`src/rtl/boot_ctrl.sv`:
```
// rtl/boot_ctrl.sv - bootloader command core: byte protocol to multi-CS SPI flash and warmboot
module boot_ctrl #(
    parameter int CS_NUM         = 1,
    parameter int SCK_DIV        = 1,
    parameter int TIMEOUT_CYCLES = 16000000
) (
    input  logic              clk_i,
    input  logic              rstn_i,
    input  logic [7:0]        out_data_i,
    input  logic              out_valid_i,
    output logic              out_ready_o,
    output logic [7:0]        in_data_o,
    output logic              in_valid_o,
    input  logic              in_ready_i,
    output logic              sck_o,
    output logic [CS_NUM-1:0] csn_o,
    output logic              mosi_o,
    input  logic              miso_i,
    output logic [1:0]        boot_sel_o,
    output logic              boot_o,
    output logic              timeout_o
);

    localparam int              DW       = (SCK_DIV > 1) ? $clog2(SCK_DIV) : 1;
    localparam logic [DW-1:0]   DIV_LAST = DW'(SCK_DIV - 1);
    localparam logic [4:0]      CS_LIM   = 5'(CS_NUM);
    localparam logic [31:0]     TMO      = 32'(TIMEOUT_CYCLES);

    typedef enum logic [3:0] {
        S_IDLE, S_BOOT_IDX, S_BOOTING, S_HDR, S_CS_SETUP,
        S_WR_WAIT, S_WR_SHIFT, S_RD_SHIFT, S_RD_PUSH, S_CS_HOLD
    } state_t;

    state_t            state;
    logic [1:0]        hdr_cnt;
    logic [15:0]       wlen;
    logic [15:0]       rlen;
    logic [3:0]        cs_idx;
    logic [DW-1:0]     div_cnt;
    logic [2:0]        bit_cnt;
    logic [6:0]        tx_sr;
    logic [7:0]        rx_sr;
    logic [31:0]       tcnt;
    logic [CS_NUM-1:0] cs_sel;
    logic              accept;
    logic              tmo_run;
    logic              tmo_hit;

    assign out_ready_o = rstn_i && (state == S_IDLE || state == S_BOOT_IDX ||
                                    state == S_HDR  || state == S_WR_WAIT);
    assign accept  = out_valid_i && out_ready_o;
    assign tmo_run = (TMO != 32'd0) && !out_valid_i &&
                     (state == S_BOOT_IDX || state == S_HDR || state == S_WR_WAIT);
    assign tmo_hit = tmo_run && (tcnt + 32'd1 == TMO);

    always_comb begin
        cs_sel = '0;
        for (int i = 0; i < CS_NUM; i++) begin
            cs_sel[i] = (cs_idx == 4'(i));
        end
    end

    always_ff @(posedge clk_i or negedge rstn_i) begin
        if (!rstn_i) begin
            state      <= S_IDLE;
            hdr_cnt    <= '0;
            wlen       <= '0;
            rlen       <= '0;
            cs_idx     <= '0;
            div_cnt    <= '0;
            bit_cnt    <= '0;
            tx_sr      <= '0;
            rx_sr      <= '0;
            tcnt       <= '0;
            in_data_o  <= '0;
            in_valid_o <= 1'b0;
            sck_o      <= 1'b0;
            csn_o      <= '1;
            mosi_o     <= 1'b0;
            boot_sel_o <= '0;
            boot_o     <= 1'b0;
            timeout_o  <= 1'b0;
        end else begin
            timeout_o <= 1'b0;
            tcnt      <= tmo_run ? tcnt + 32'd1 : 32'd0;
            if (tmo_hit) begin
                // stalled host: drop the partial command and release the bus
                state     <= S_IDLE;
                timeout_o <= 1'b1;
                csn_o     <= '1;
                sck_o     <= 1'b0;
                mosi_o    <= 1'b0;
                hdr_cnt   <= '0;
                wlen      <= '0;
                rlen      <= '0;
            end else begin
                case (state)
                    S_IDLE: if (accept) begin
                        cs_idx  <= ({1'b0, out_data_i[3:0]} < CS_LIM) ? out_data_i[3:0] : 4'd0;
                        hdr_cnt <= '0;
                        if (out_data_i[7:4] == 4'h0) state <= S_BOOT_IDX;
                        else if (out_data_i[7:4] == 4'h1) state <= S_HDR;
                    end
                    S_BOOT_IDX: if (accept) begin
                        boot_sel_o <= out_data_i[1:0];
                        state      <= S_BOOTING;
                    end
                    S_BOOTING: boot_o <= 1'b1;
                    S_HDR: if (accept) begin
                        hdr_cnt <= hdr_cnt + 2'd1;
                        case (hdr_cnt)
                            2'd0: wlen[7:0]  <= out_data_i;
                            2'd1: wlen[15:8] <= out_data_i;
                            2'd2: rlen[7:0]  <= out_data_i;
                            2'd3: begin
                                rlen[15:8] <= out_data_i;
                                if (wlen == 16'd0 && rlen[7:0] == 8'd0 && out_data_i == 8'd0) begin
                                    state <= S_IDLE;
                                end else begin
                                    state   <= S_CS_SETUP;
                                    csn_o   <= ~cs_sel;
                                    div_cnt <= '0;
                                    bit_cnt <= '0;
                                end
                            end
                        endcase
                    end
                    S_CS_SETUP: begin
                        if (div_cnt != DIV_LAST) begin
                            div_cnt <= div_cnt + DW'(1);
                        end else begin
                            div_cnt <= '0;
                            mosi_o  <= 1'b0;
                            state   <= (wlen != 16'd0) ? S_WR_WAIT : S_RD_SHIFT;
                        end
                    end
                    S_WR_WAIT: if (accept) begin
                        tx_sr   <= out_data_i[6:0];
                        mosi_o  <= out_data_i[7];
                        div_cnt <= '0;
                        bit_cnt <= '0;
                        state   <= S_WR_SHIFT;
                    end
                    S_WR_SHIFT, S_RD_SHIFT: begin
                        if (div_cnt != DIV_LAST) begin
                            div_cnt <= div_cnt + DW'(1);
                        end else if (!sck_o) begin
                            div_cnt <= '0;
                            sck_o   <= 1'b1;
                            rx_sr   <= {rx_sr[6:0], miso_i};
                        end else begin
                            div_cnt <= '0;
                            sck_o   <= 1'b0;
                            bit_cnt <= bit_cnt + 3'd1;
                            tx_sr   <= {tx_sr[5:0], 1'b0};
                            mosi_o  <= (state == S_WR_SHIFT) ? tx_sr[6] : 1'b0;
                            if (bit_cnt == 3'd7) begin
                                mosi_o <= 1'b0;
                                if (state == S_RD_SHIFT) begin
                                    in_data_o  <= rx_sr;
                                    in_valid_o <= 1'b1;
                                    state      <= S_RD_PUSH;
                                end else if (wlen != 16'd1) begin
                                    wlen  <= wlen - 16'd1;
                                    state <= S_WR_WAIT;
                                end else begin
                                    wlen  <= '0;
                                    state <= (rlen != 16'd0) ? S_RD_SHIFT : S_CS_HOLD;
                                end
                            end
                        end
                    end
                    S_RD_PUSH: if (in_ready_i) begin
                        in_valid_o <= 1'b0;
                        rlen       <= rlen - 16'd1;
                        state      <= (rlen != 16'd1) ? S_RD_SHIFT : S_CS_HOLD;
                    end
                    S_CS_HOLD: begin
                        if (div_cnt != DIV_LAST) begin
                            div_cnt <= div_cnt + DW'(1);
                        end else begin
                            div_cnt <= '0;
                            csn_o   <= '1;
                            state   <= S_IDLE;
                        end
                    end
                    default: state <= S_IDLE;
                endcase
            end
        end
    end

endmodule

```
`config.mk`:
```
export PLATFORM = ihp-sg13g2
export DESIGN_NAME = boot_ctrl
export DESIGN_NICKNAME = d
export VERILOG_FILES = /design/src/rtl/boot_ctrl.sv
export SDC_FILE = /design/constraint.sdc
export NUM_CORES = 1
export LEC_CHECK = 0
export ABC_CLOCK_PERIOD_IN_PS = 4460
export BUFFER_PORTS_ARGS = -buffer_cell sg13g2_buf_2
export CAP_MARGIN = 20
export CORE_AREA = 18 18 135 254
export DETAILED_ROUTE_END_ITERATION = 16
export DIE_AREA = 0 0 153 272
export GPL_ROUTABILITY_DRIVEN = 0
export PLACE_DENSITY = 0.54
export RECOVER_POWER = 50
export SYNTH_ARGS = -nofsm -noshare
export SYNTH_HDL_FRONTEND = slang
export SYNTH_SLANG_ARGS = --single-unit
```
`constraint.sdc`:
```
create_clock -name clk_i -period 4.46 [get_ports clk_i]
set_input_delay 0.446 -clock clk_i [delete_from_list [all_inputs] [get_ports clk_i]]
set_output_delay 0.446 -clock clk_i [all_outputs]
set_load 0.005 [all_outputs]
```
Word level (Yosys, flattened, before mapping)
Index checks and enable logic that the tools add are counted.

word-level totals
  bits in registers = 109
  input port bits = 13
  output and inout bits = 17
  word-level logic and storage cells = 212

cells by class
  add/sub/neg operators = 6
  order comparisons = 1
  eq/ne operators = 45
  multiplexer cells = 85
  bitwise gates (word level) = 4
  reduce and logical (&&, ||, !) cells = 51

operators with widths
  kind                     number
  $mux W16                 10
  $mux W4                  19
  $pmux W16 S2             2
  $ne A3 B3 Y1 const B     12
  $pmux W4 S9              1
  $add A32 B1 Y32 const B  1
  $eq A32 B24 Y1 const B   1
  $mux W32                 1
  $mux W8                  4
  $ne A16 B1 Y1 const B    2
  $reduce_bool A16 Y1      2
  $sub A16 B1 Y16 const B  2
  $mux W1                  27
  $mux W3                  7
  $mux W7                  3
  $reduce_and A7 Y1        3
  $ne A2 B2 Y1 const B     9
  $reduce_bool A3 Y1       6
  $eq A4 B3 Y1 const B     4
  $logic_not A16 Y1        1
  $logic_not A8 Y1         2
  $reduce_and A5 Y1        3
  $pmux W7 S2              1
  $reduce_and A13 Y1       1
  other kinds (33)         68

Longest topological paths before layout
Gate-level depths: netlist (run 1).

  depth in word-level cells = 9
  gate-level depth with buffers = 12
  depth with buffers taken out = 8

Worst setup path before layout (run 1)
Ideal clock, no wire load.

  path kind = reg-to-reg
  start = register tcnt[0]
  end = register state[0]
  setup time = 122 ps
  data arrival time = 1,732 ps
  required time = 4,338 ps
  setup slack = 2,605 ps
  cell stages (with the launch flop) = 11
  path buffers = 3
  period minus slack after synthesis = 1,855 ps
  cells stage by stage = dfrbpq_1 nand4_1 buf_1 or4_1 buf_4 nor4_2 mux2_1 nand4_1 buf_4 a221oi_1 mux2_1

between the ends
  longest elaborated chain between the ends = 5
  elaborated cells on any way between the ends = 18
  classes of those cells = add/sub (1); eq/ne (14); mux (1); reduce/logical (2)

ends and longest elaborated chain
  item                                                  line  RTL
  start, declared                                       43    logic [31:0] tcnt;
  start signal, assigned                                85    tcnt <= tmo_run ? tcnt + 32'd1 : 32'd0;
  $add A32 B1 Y32 (*)                                   54    assign tmo_hit = tmo_run && (tcnt + 32'd1 == TMO);
  $eq A32 B24 Y1 (*)                                    54
  $logic_and A1 B1 Y1 (*)                               54
  $ne A4 B2 Y1 (no line), or another cell as far along  -
  $reduce_and A13 Y1 (no line)                          -
  end signal, assigned                                  134   state <= (wlen != 16'd0) ? S_WR_WAIT : S_RD_SHIFT;
  end signal, assigned                                  168   state <= (rlen != 16'd0) ? S_RD_SHIFT : S_CS_HOLD;
  end signal, assigned                                  176   state <= (rlen != 16'd1) ? S_RD_SHIFT : S_CS_HOLD;
  end, declared                                         34    state_t state;

Mark *: on every way between the ends. The rest lies on a longest branch, timed or not.
A chain may end at the register's enable or synchronous reset.

Final worst setup path (run 1)
  start = register tcnt[0]
  end = register wlen[6]

between the ends
  longest elaborated chain between the ends = 5
  elaborated cells on any way between the ends = 12
  classes of those cells = add/sub (1); eq/ne (7); mux (1); reduce/logical (3)

ends and longest elaborated chain
  item                                                  line  RTL
  $add A32 B1 Y32 (*)                                   54
  $eq A32 B24 Y1 (*)                                    54
  $logic_and A1 B1 Y1 (*)                               54
  $ne A3 B3 Y1 (no line), or another cell as far along  -
  $reduce_and A7 Y1 (no line)                           -
  end signal, assigned                                  112   2'd0: wlen[7:0] <= out_data_i;
  end signal, assigned                                  164   wlen <= wlen - 16'd1;
  end, declared                                         36    logic [15:0] wlen;

Marks and branches as above.

==> results of run 1 <==
-- cell families (layout without fill, tap and decap cells) --
family                 after synthesis  in the layout  share of synthesized area
flip-flops                         104            104                      0.475
multiplexers                        36             36                     0.0609
AO/OA/AOI/OAI                      146            146                      0.139
AND/OR/NAND/NOR                    284            284                      0.238
XOR/XNOR                            29             29                     0.0392
buffers and inverters               74            127                     0.0482
-- worst paths after layout --
| kind | start | endpoint | slack [ps] | depth (start not counted) |
|---|---|---|---|---|
| max in group asynchronous | rstn_i | tx_sr[2] | 2900 | 5 |
| setup reg to reg | tcnt[0] | wlen[6] | 1830 | 10 |
| hold reg to reg | boot_o | boot_o | 280 | 1 |
| setup / recovery | tcnt[0] | wlen[6] | 1830 | 10 |
| hold / removal | boot_o | boot_o | 280 | 1 |
| min in group asynchronous | rstn_i | tcnt[16] | 490 | 1 |
-- flip-flops by register name (all words and copies together), names as in the netlist --
name        flops
state           4
timeout_o       1
sck_o           1
tcnt           32
hdr_cnt         2
tx_sr           7
boot_sel_o      2
rlen           16
bit_cnt         3
csn_o           1
boot_o          1
in_data_o       8
mosi_o          1
in_valid_o      1
rx_sr           8
wlen           16
-- metal layers --
metal | routed length, um | part of all wire
Metal2 | 10700 | 0.51
Metal3 | 9720 | 0.46
Metal4 | 759 | 0.036
Metal5 | 0 | 0
-- power breakdown --
group	switching [uW]	total, uW	internal (uW)
Combinational	293	530	237
Clock	288	832	542
Sequential	134	1700	1570
Total	715	3060	2350
-- through the flow --
step	utilization	hold WS, ps	power (uW)	cells
after floorplan	-	273	2080	673
after CTS	0.430	285	3080	726
final	0.429	281	3060	726
after global routing	0.429	294	3210	726
after global placement	0.401	274	2240	701
after detailed placement	0.401	274	2240	701
-- placed cells by master (no fill, tap or decap), drive strengths merged, types with 18 or more instances in the layout --
cell type	synthesis	routed
nor4	18	18
nand3	23	23
nand2	54	54
inv	26	34
a21o	19	19
buf	48	93
nor3	25	25
dfrbpq	104	104
o21ai	71	71
mux2	36	36
a22oi	21	21
nor2	71	71
a21oi	24	24
-- synthesized netlist by cell type, drive strengths merged --
cell type | n | share of area
and2 | 16 | 0.014
a21o | 19 | 0.022
or3 | 9 | 0.011
inv | 26 | 0.013
nor3 | 25 | 0.021
nor4 | 18 | 0.020
mux2 | 36 | 0.061
nand4 | 12 | 0.012
nor2b | 9 | 0.0076
nand2b | 17 | 0.014
xor2 | 17 | 0.023
xnor2 | 12 | 0.016
nor2 | 71 | 0.048
or4 | 6 | 0.0081
a221oi | 11 | 0.015
nand3b | 2 | 0.0024
and4 | 7 | 0.0095
dfrbpq | 104 | 0.47
and3 | 4 | 0.0047
nand3 | 23 | 0.019
a22oi | 21 | 0.021
buf | 48 | 0.035
a21oi | 24 | 0.020
or2 | 11 | 0.0093
nand2 | 54 | 0.037
o21ai | 71 | 0.060
-- layout make-up --
type                       count  area [um2]  share of cell area
multi-input combinational    495        5120               0.437
clock inverter                 8        43.5             0.00372
clock buffer                  17         749              0.0639
sequential                   104        5090               0.435
inverter                      26         143              0.0122
timing repair buffer          76         573              0.0489
==> metrics.txt, run 1 <==
status finished with violations; failing checks fanout limit; Hold Vio Cnt, Final 0; Synth warnings 1; largest net degree at the start of global routing 17; peak supply drop 3.85 mV; Max Clock Skew 10.9 ps; Placed Area 0.0110 mm2; All-Layer GR Usage 0.0723; leak pwr 1.03 uW; sequential share of the synthesized area 0.475; PwrDens 261 mW/mm2; worst-path fanout max 8; Skew-Pair Late Insertion Delay 300 ps; max-slew violations 0; critical path's slowest cell nand4_1; drt drc 0; TritonCTS clock tree built; CP bufs+invs 3; initial antenna violation count 0; critical path endpoint category flip-flop; WL per Instance 29.2 um; Synth Net Count 686; I/O Buffers 29; Crit path max-delay family simple AND/OR/NAND/NOR gates; H-tree depth 4; Metal3 Use GR 0.114; GRT overflow 0; Die ar. 0.0416 mm2; chip height 272 um; Clock transition at path regs 30 ps; worst slack, placed 1830 ps; Initial Util 0.392; Top Ports 30; setup violators final 0; Finished Cell Area 0.0117 mm2; CP peak stage delay 380 ps; Routed Antenna Nets 0; WP data arrival 2810 ps; final period utilization 0.589; Area Overhead vs Synth 9.25%; total routed wirelength 21200 um; # rows 62; CTS buffer count 17; vias in the first global route 5204; nets@finish 733; Metal4 usage 0.000556; Yosys cell types 30; clock period minus worst slack 2630 ps; Taps Inserted 0; hold_buf cts 0; post-layout worst setup margin 1830 ps; post-CTS sizing 0; Sink Count 104; worst hold-check path type flip-flop to flip-flop; achievable frequency 381 MHz; total core area 0.0273 mm2; Filler cells 1706; GR Util Metal2 0.183; critical path class flip-flop to flip-flop; busiest grt layer Metal2; cell count after synthesis 673; max-cap check violation count 0; syn_area_per_cell 15.9 um2; global-route wire length before repair 34000 um; max-fanout violation count 1; Relative slew margins 0.735; vias 5020; Yosys reg bits 104; Max clock buf depth 2; worst path cell trace nand4_1 -> or4_1 -> nor4_2 -> mux2_1 -> nand4_1 -> inv_2 -> buf_1 -> buf_1 -> o21ai_1 -> a21o_1; share of post-route cells with drive strength above 1 0.0441; vias per cell 6.91; hpwl dp 15500 um; Setup Fix Bufs, Post-CTS 0; Setup crit start kind flip-flop; Iteration-0 DRC Markers 281; Slew @ Worst Pin 666 ps; synthesized cell area 0.0107 mm2; RSZ-0062 raised after global routing false; diode count 0; Pre-Repair DR Iteration Count 4; setup_tns 0 ps; Die Width 153 um; Req. time, crit path 4640 ps; clock root buffer master buf_8
(Power assumes the default switching activity.)
==> run 2: changes to the inputs <==
==> config.mk (replaced) <==
export PLATFORM = ihp-sg13g2
export DESIGN_NAME = boot_ctrl
export DESIGN_NICKNAME = d
export VERILOG_FILES = /design/src/rtl/boot_ctrl.sv
export SDC_FILE = /design/constraint.sdc
export NUM_CORES = 1
export LEC_CHECK = 0
export ABC_AREA = 1
export ABC_CLOCK_PERIOD_IN_PS = 2130
export BUFFER_PORTS_ARGS = -buffer_cell sg13g2_buf_2
export CAP_MARGIN = 20
export CORE_AREA = 18 18 136 255
export DETAILED_ROUTE_END_ITERATION = 16
export DIE_AREA = 0 0 154 273
export GPL_ROUTABILITY_DRIVEN = 0
export PLACE_DENSITY = 0.56
export RECOVER_POWER = 50
export SYNTH_ARGS = -nofsm -noshare
export SYNTH_HDL_FRONTEND = slang
export SYNTH_SLANG_ARGS = --single-unit
==> constraint.sdc (replaced) <==
create_clock -name clk_i -period 2.13 [get_ports clk_i]
set_input_delay 0.213 -clock clk_i [delete_from_list [all_inputs] [get_ports clk_i]]
set_output_delay 0.213 -clock clk_i [all_outputs]
set_load 0.005 [all_outputs]
==> metrics.txt, run 2 <==
Hold WS 83.7 ps (was 281 ps); status finished with violations (unchanged); Slew @ Worst Pin 406 ps (was 666 ps); H-tree depth 4 (unchanged); sequential share of the synthesized area 0.471 (was 0.475); final period utilization 1.10 (was 0.589); Yosys cell types 30 (unchanged); RSZ-0062 raised after global routing true (was false); setup violators final 40 (was 0); Die ar. 0.0420 mm2 (was 0.0416 mm2); largest area contributor in the netlist dfrbpq_1 (unchanged); vias per cell 6.05 (was 6.91); critical path class flip-flop to flip-flop (unchanged); Area Overhead vs Synth 22.9% (was 9.25%); most common cell in the synthesized netlist nand2_1 (was dfrbpq_1); commonest non-fill, non-tap cell in the layout buf_1 (was dfrbpq_1); post-layout worst setup margin -212 ps (was 1830 ps); failing checks fanout limit, setup timing (was fanout limit); # rows 62 (unchanged); Clock Power Share 0.243 (was 0.272); max reg flops 32 (unchanged); chip height 273 um (was 272 um); Yosys reg bits 104 (unchanged); Max clock buf depth 2 (unchanged); post-synth top area share 0.471 (was 0.475); Clock transition at path regs 30 ps (about the same); max-cap check violation count 0 (unchanged); setup_tns -6680 ps (was 0 ps); Max Clock Skew 4.84 ps (was 10.9 ps); Filler cells 1700 (was 1706); worst hold-check path type input pin to flip-flop (was flip-flop to flip-flop); vias in the first global route 5579 (was 5204); top_reg_cell synth dfrbpq_1 (unchanged); most frequent cells in the layout 147 x buf_1, 103 x nand2_1, 103 x dfrbpq_1 (was 104 x dfrbpq_1, 71 x nor2_1, 71 x o21ai_1); Die Width 154 um (was 153 um); total core area 0.0276 mm2 (was 0.0273 mm2); critical path endpoint category flip-flop (unchanged); switching share of power 0.266 (was 0.234); largest registers tcnt: 32 flops, rlen: 16 flops, wlen: 16 flops (unchanged); Setup crit start kind flip-flop (unchanged); Pre-Repair DR Iteration Count 5 (was 4); Comb pwr share 0.251 (was 0.173); Synth warnings 1 (unchanged); clock root buffer master buf_8 (unchanged); nets@finish 979 (was 733); hold_buf cts 0 (unchanged); largest net degree at the start of global routing 17 (unchanged); global-route wire length before repair 36300 um (was 34000 um); Routed Antenna Nets 0 (unchanged); worst-path fanout max 8 (unchanged); Reg area 0.00510 mm2 (was 0.00509 mm2); worst slack, placed -341 ps (was 1830 ps); cell count after synthesis 784 (was 673); clock period minus worst slack 2340 ps (was 2630 ps); Iteration-0 DRC Markers 381 (was 281); Req. time, crit path 2300 ps (was 4640 ps); sequential power share 0.506 (was 0.555); vias 5884 (was 5020); leak pwr 0.952 uW (was 1.03 uW); peak supply drop 10.9 mV (was 3.85 mV); GRT overflow 0 (unchanged); WL per Instance 23.8 um (was 29.2 um); Relative slew margins 0.838 (was 0.735); WP data arrival 2510 ps (was 2810 ps); Skew-Pair Late Insertion Delay 300 ps (about the same); share of post-route cells with drive strength above 1 0.143 (was 0.0441); TritonCTS clock tree built (unchanged); CTS buffer count 17 (unchanged); drt drc 0 (unchanged); I/O Buffers 29 (unchanged); diode count 0 (unchanged); Multi-input gate area 0.00513 mm2 (was 0.00512 mm2); Hold Vio Cnt, Final 0 (unchanged); total routed wirelength 23200 um (was 21200 um); initial antenna violation count 0 (unchanged); most frequent cells after synthesis 139 x nand2_1, 104 x dfrbpq_1, 103 x nor2_1 (was 104 x dfrbpq_1, 71 x nor2_1, 71 x o21ai_1); Taps Inserted 0 (unchanged); All-Layer GR Usage 0.0765 (was 0.0723); synthesized cell area 0.0108 mm2 (was 0.0107 mm2); Switch Pwr 1910 uW (was 715 uW); synth top area cells dfrbpq_1 47%, nand2_1 9.3%, nor2_1 6.9% (was dfrbpq_1 47%, mux2_1 6.1%, o21ai_1 6.0%); hpwl dp 18100 um (was 15500 um); Power Internal 5260 uW (was 2350 uW); syn_area_per_cell 13.8 um2 (was 15.9 um2); Top Ports 30 (unchanged); max-slew violations 0 (unchanged); max-fanout violation count 1 (unchanged); final core occ 0.483 (was 0.429); achievable frequency 427 MHz (was 381 MHz); flop2flop setup slack -210 ps (was 1830 ps); Reg with most FFs tcnt (unchanged); Synth Net Count 797 (was 686); Sink Count 104 (unchanged); PwrDens 539 mW/mm2 (was 261 mW/mm2); Initial Util 0.393 (was 0.392)
run 2: routing by layer:
| metal | GRT usage | share of wire | wire [um] |
|---|---|---|---|
| Metal5 | 0 | 0.00043 | 10 |
| Metal4 | 0.00614 | 0.057 | 1320 |
| Metal2 | 0.231 | 0.61 | 14200 |
| Metal3 | 0.0881 | 0.33 | 7610 |
run 2: path summary, 6_finish.rpt:
check / from / endpoint / cells past startpoint
max: tcnt[0] / rlen[12] / 20
min: miso_i / rx_sr[0] / 3
max reg2reg: tcnt[0] / rlen[12] / 20
min reg2reg: tcnt[13] / tcnt[13] / 1
max in group asynchronous: rstn_i / wlen[12] / 6
min in group asynchronous: rstn_i / rlen[5] / 2
run 2: repair_timing:
item	in CTS	in global routing
setup endpoints to repair	45	46
pin swaps	24	29
gates resized for setup	38	40
setup buffers	22	4
run 2: cell type report:
type,instances,area share
clock inverter,8,0.00327
clock buffer,17,0.0563
multi-input combinational,559,0.386
inverter,95,0.0401
sequential,104,0.383
timing repair buffer,189,0.131
run 2: critical path, stage by stage (launching register included):
cell and delay, ps:
dfrbpq_2 180, buf_2 70, nand3_1 140, nor3_2 150, nand4_1 150, buf_2 120
buf_1 100, a21oi_2 80, nand3_1 100, nor2b_1 80, nand3_1 140, nor2_2 60
nand3_1 170, buf_8 140, inv_8 30, nor2_2 40, buf_2 100, nand2_2 70
nand2_2 100, buf_8 100, o21ai_1 90
run 2: stage by stage:
step / power, uW / instances / area, um2
after detailed placement: 5210 / 924 / 12000
after floorplan: 4660 / 784 / 10800
after CTS: 7130 / 969 / 13100
final: 7180 / 972 / 13300
after global routing: 7510 / 972 / 13300
after global placement: 5160 / 924 / 12000
run 2: power by group through the flow:
stage / sequential [uW] / clock, uW / combinational, uW
global route: 3670 / 1840 / 2000
floorplan: 3560 / 0 / 1100
CTS: 3630 / 1780 / 1720
global placement: 3630 / 0 / 1540
finish: 3630 / 1740 / 1800
detailed placement: 3640 / 0 / 1570
run 2: cell families (layout without fill, tap and decap cells):
| family | count (synthesis) | after routing | synth area share |
|---|---|---|---|
| flip-flops | 104 | 104 | 0.471 |
| multiplexers | 2 | 2 | 0.00335 |
| AO/OA/AOI/OAI | 121 | 121 | 0.102 |
| AND/OR/NAND/NOR | 411 | 411 | 0.316 |
| XOR/XNOR | 25 | 25 | 0.0335 |
| buffers and inverters | 121 | 309 | 0.0746 |
